### src/rtl/regfile_mp.sv
// regfile_mp: multi-port register file with a per-register busy scoreboard.
// One write port, two combinational read ports (A/B), and a busy bit per
// register that a long-latency producer sets via claim and clears on write.
// Optional bypass forwards same-cycle write data to matching read ports.
module regfile_mp #(
  parameter int DATA_WIDTH = 16,
  parameter int NUM_REGS   = 8,
  parameter int ADDR_WIDTH = 3,
  parameter int BYPASS     = 0
) (
  input  logic                  clk,
  input  logic                  reset_n,
  input  logic [DATA_WIDTH-1:0] data_in,
  input  logic [ADDR_WIDTH-1:0] writenum,
  input  logic                  write,
  input  logic                  claim,
  input  logic [ADDR_WIDTH-1:0] claimnum,
  input  logic [ADDR_WIDTH-1:0] readnum_a,
  input  logic [ADDR_WIDTH-1:0] readnum_b,
  output logic [DATA_WIDTH-1:0] data_out_a,
  output logic [DATA_WIDTH-1:0] data_out_b,
  output logic                  busy_a,
  output logic                  busy_b,
  output logic [NUM_REGS-1:0]   busy_vec
);

  localparam bit BYP_EN = (BYPASS != 0);

  logic [DATA_WIDTH-1:0] regs_q [NUM_REGS];
  logic [DATA_WIDTH-1:0] regs_d [NUM_REGS];
  logic [NUM_REGS-1:0]   busy_q;
  logic [NUM_REGS-1:0]   busy_d;

  logic hit_a;
  logic hit_b;

  // Next-state: write stores data and retires the producer; a claim on the
  // same edge is applied last so the new producer supersedes the write.
  always_comb begin
    regs_d = regs_q;
    busy_d = busy_q;
    if (write) begin
      regs_d[writenum] = data_in;
      busy_d[writenum] = 1'b0;
    end
    if (claim) begin
      busy_d[claimnum] = 1'b1;
    end
  end

  // State registers; async reset clears data and drops all pending claims.
  always_ff @(posedge clk or negedge reset_n) begin
    if (!reset_n) begin
      for (int i = 0; i < NUM_REGS; i++) begin
        regs_q[i] <= '0;
      end
      busy_q <= '0;
    end else begin
      regs_q <= regs_d;
      busy_q <= busy_d;
    end
  end

  // Read ports; bypass is gated by reset_n so outputs stay zero in reset.
  always_comb begin
    hit_a = BYP_EN && reset_n && write && (writenum == readnum_a);
    hit_b = BYP_EN && reset_n && write && (writenum == readnum_b);

    data_out_a = regs_q[readnum_a];
    busy_a     = busy_q[readnum_a];
    if (hit_a) begin
      data_out_a = data_in;
      busy_a     = claim && (claimnum == readnum_a);
    end

    data_out_b = regs_q[readnum_b];
    busy_b     = busy_q[readnum_b];
    if (hit_b) begin
      data_out_b = data_in;
      busy_b     = claim && (claimnum == readnum_b);
    end

    busy_vec = busy_q;
  end

endmodule

### config.mk
export PLATFORM = ihp-sg13g2
export DESIGN_NAME = regfile_mp
export DESIGN_NICKNAME = d
export VERILOG_FILES = /design/src/rtl/regfile_mp.sv
export SDC_FILE = /design/constraint.sdc
export NUM_CORES = 1
export LEC_CHECK = 0
export ABC_AREA = 1
export BUFFER_PORTS_ARGS = -buffer_cell sg13g2_buf_2
export CAP_MARGIN = 20
export CORE_MARGIN = 20
export CORE_UTILIZATION = 52
export CTS_BUF_LIST = sg13g2_buf_8
export CTS_CLUSTER_DIAMETER = 150
export DETAILED_ROUTE_END_ITERATION = 16
export PLACE_DENSITY_LB_ADDON = 0.2
export SYNTH_ARGS = -nofsm -noshare
export SYNTH_HDL_FRONTEND = slang
export SYNTH_SLANG_ARGS = --single-unit
### constraint.sdc
create_clock -name clk -period 1 [get_ports clk]
set_input_delay 0.2 -clock clk [delete_from_list [all_inputs] [get_ports clk]]
set_output_delay 0.2 -clock clk [all_outputs]
set_load 0.005 [all_outputs]
# [Word level (Yosys, flattened, before mapping)]
# Index checks and enable logic that the tools add are counted.
[totals] in_bits=32 elab_cells=47 reg_bits=136 out_inout_bits=42
[op_classes] mux=19 n_bitwise=6 magnitude_cmp=10 reduce_logical=3
[ops] op="$bwmux W128" n=1
[ops] op="$bmux W16 S3" n=2
[ops] op="$mux W16" n=5
[ops] op="$demux W16 S3" n=1
[ops] op="$lt A3 B4 Y1 const B" n=4
[ops] op="$mux W8" n=2
[ops] op="$ge A4 B4 Y1 const B" n=3
[ops] op="$not A3 Y4" n=3
[ops] op="$and A8 B8 Y8" n=1
[ops] op="$not A8 Y8" n=1
[ops] op="$or A8 B8 Y8" n=1
[ops] op="$bmux W1 S3" n=2
[ops] op="$demux W1 S3" n=2
[ops] op="$ge A3 B1 Y1 const B" n=2
[ops] op="$lt A4 B1 Y1 const B" n=1
[ops] op="$mux W1" n=4
[ops] op="$logic_and A1 B1 Y1" n=3

# [Longest topological paths before layout]
[logic_depth] word_depth=9 ltp_mapped=8 depth_no_buf=6

# [Least setup slack after synthesis]
# OpenSTA, ideal clock, no wires.
[synth_path] kind="input to output" start="input readnum_a[2]" end="output data_out_a[10]" path_buffers=3 arrival_time_ns=0.665 setup_slack_ns=0.135 t_required_ns=0.800 path_stages=8 cell_sequence="buf_8 > buf_8 > buf_4 > nand2_1 > nand3_1 > nand2_1 > nand2_1 > nand2_1"
[synth_between] elab_chain_cells=4
[synth_rtl] element="start, declared" line="18" source="input logic [ADDR_WIDTH-1:0] readnum_a,"
[synth_rtl] element="$not A3 Y4 (not written as such)" line="69" source="data_out_a = regs_q[readnum_a];"
[synth_rtl] element="$bmux W16 S3" line="69"
[synth_rtl] element="$mux W16 (not written as such) (2 in series)" line="69"
[synth_rtl] element="end, declared" line="20" source="output logic [DATA_WIDTH-1:0] data_out_a,"
# Every way passes these cells. The select of a mux whose other input is x is not followed.

# [Final worst setup path]
[layout_path] start="register regs_q[62] in the netlist's numbering" end="output data_out_a[14]"
[layout_between] elab_chain_cells=3
[layout_rtl] element="start, declared" line="29" source="logic [DATA_WIDTH-1:0] regs_q [NUM_REGS];"
[layout_rtl] element="start signal, assigned" line="59" source="regs_q <= regs_d;"
[layout_rtl] element="$bmux W16 S3" line="69"
[layout_rtl] element="$mux W16 (not written as such) (2 in series)" line="69"
# Every way passes these cells. The select of a mux whose other input is x is not followed.

==> flow_summary.toml <==
[status]
outcome = "finished, violations left"
failed_checks = "fanout limit, setup timing"

[timing]
setup_tns_ps = -2930
fmax_ghz = 0.886
timing_hold_violations_final = 0
fin_worst_skew_ps = 0
tightest_slew_ps = 241
relSlewSlack = 0.904
setup_viol = 34
final.period_utilization = 1.13
slew_viol_final = 0
finalWorstSetupSlack_ps = -128
period_minus_slack_ps = 1130
drv_fanout = 1
rsz0062_at_grt = "true"

[logic_synthesis]
synth.most_common_cell = "nand2_1"
syn_avg_cell_area_um2 = 12.5
synthTopCellsByArea = "dfrbpq_1, nand2_1, o21ai_1"
synth_top_area_frac = 0.423
synth_seq_cells = 136
yosys-top-cells-count = "nand2_1, inv_1, dfrbpq_1"
synthFlopType = "dfrbpq_1"
synth_top_area_cell = "dfrbpq_1"
syn_nets = 1294
synth_cell_types = 18
seq_area_frac_synth = 0.423
synthCells = 1262
synth_area_um2 = 15700
yosys_warnings = 1

[floorplan]
initial_core_util = 0.533
die-area_um2 = 45800
ios = 74
die_w_um = 214
core_um2 = 29600
die_y_um = 214
n_tap_cell = 0
rows = 45

[clock_network]
clock_latency_ps = 310
ctsHoldBuffers = 0
numCtsBuffers = 49
clock-sinks = 136
cts_tree = "done"
clkTransAtPathRegs_ps = 20
cts_buffer_depth = 3
ctsHtreeMaxLevel = 5
ctsRootBufferMaster = "buf_8"

[worst_setup_path]
path_class = "register to output port"
cp-start-kind = "register"
endpoint_kind = "output port"
rr_startpoint = "regs_q[78]"
worstPathRequired_ps = 800
r2r_cells = 4
critPathArrivalTime_ps = 930
r2r_setup_slack_ps = 400
r2r_end = "regs_q[78]"
path_max_fanout = 2

[power_and_ir_drop]
vdd_drop_max_mv = 17.4
powerDensity_nw_per_um2 = 873
p_total_mw = 18.2
cellLeakagePower_nw = 705

[run]
maxCapViolations = 0

[layout]
drive_above_1_share = 0.389
final.fill_count = 1489
diodes = 0
area_delta_synth_final_pct = 32.6
design_area_um2 = 20900
multi_input_area_um2 = 7730
final_cells = 1583
regArea_um2 = 6810
final_core_util = 0.707
nNetsFinal = 1609

[drt]
drt_first_pass_iters = 5
drc = 0
wirelength_um = 38700
ant_nets = 0
vias = 9077
drtIter0Drc = 582
vias_per_cell = 5.73
wire_per_inst_um = 24.4

[global_route]
overflow = 0
gr-usage-all-layers = 0.112
grt_start_max_net_pins = 17
grt_pass1_wl_um = 58900
first_global_vias = 8895
antenna_found_initial = 0

[place]
io_buffers = 73
placed_cell_area_um2 = 17800
place.gp.congestion = 0.555
hpwl_um = 28500
dp.cells = 1443

[hold_path]
whs_endpoint = "regs_q[11]"
hp-start = "data_in[11]"
whs_path_depth = 3
hold_path.class = "input pin to register"
-- per-stage QoR --
step | hold WS [ps] | setup WS, ps
2_1_floorplan | 267 | 135
3_3_place_gp | 276 | -181
3_5_place_dp | 280 | -186
4_1_cts | 33.1 | -131
5_1_grt | 14.6 | -225
6_report | 54.6 | -128
-- cells by family after synthesis --
group / after synthesis / share of synthesized area
compound gates: 133 / 0.0766
flops: 136 / 0.423
simple gates: 770 / 0.376
buf+inv: 223 / 0.124
-- report_power, final --
part           switching, mW  internal, mW
Sequential             0.452          8.80
Clock                   1.82          3.60
Combinational           1.98          1.57
Total                   4.25          14.0
-- layer usage --
metal	track usage	vias up	wire length (um)
Metal5	0	-	0
Metal4	0.00331	0	1970
Metal3	0.176	302	16800
Metal2	0.281	4140	19900
Metal1	-	4635	-
-- area by class of cell --
class	count	area share
clock buffers	49	0.0553
clock inverters	8	0.00209
inverters	147	0.0526
multi-input cells	903	0.370
repair buffers	340	0.194
flip-flops and latches	136	0.326
-- worst max-delay path by stage --
stage	endpoint	start	cells past startpoint	slack [ps]
final	data_out_a[14]	regs_q[62]	7	-130
after global routing	data_out_a[14]	regs_q[30]	7	-220
after CTS	data_out_a[14]	regs_q[78]	7	-130
after floorplan	data_out_a[10]	readnum_a[2]	8	140
after global placement	data_out_b[1]	readnum_b[2]	10	-180
after detailed placement	data_out_b[1]	readnum_b[2]	10	-190
-- critical path: stages (launching register included) --
cell and delay, ps:
dfrbpq_1 200, inv_2 50, nand2_1 40, nand3_1 90, nand2_1 50, nand2_1 60
nand2_2 60, buf_2 80
-- layout by cell type (no fill, tap or decap) --
cell and instances:
inv_4 18, nand2_2 148, nand3_1 103, nand2b_1 1, nor2_1 9, buf_8 108, nor2b_2 7, nor2_2 27
buf_16 5, nor2b_1 30, nand2_1 439, buf_4 34, buf_1 146, inv_8 3, inv_1 45, o21ai_1 133
nand4_1 6, dfrbpq_1 55, dfrbpq_2 81, buf_2 96, inv_2 89
-- registers in the layout, summed over array words and instances (netlist names) --
signal    flops
regs_q      128
busy_vec      8
-- timing repair --
item | CTS | global route
pin swaps | 120 | 90
resized for setup | 247 | 150
setup buffers | 64 | 19
endpoints found under the setup margin | 34 | 34
Note: power is estimated with default switching activity, not from simulation.
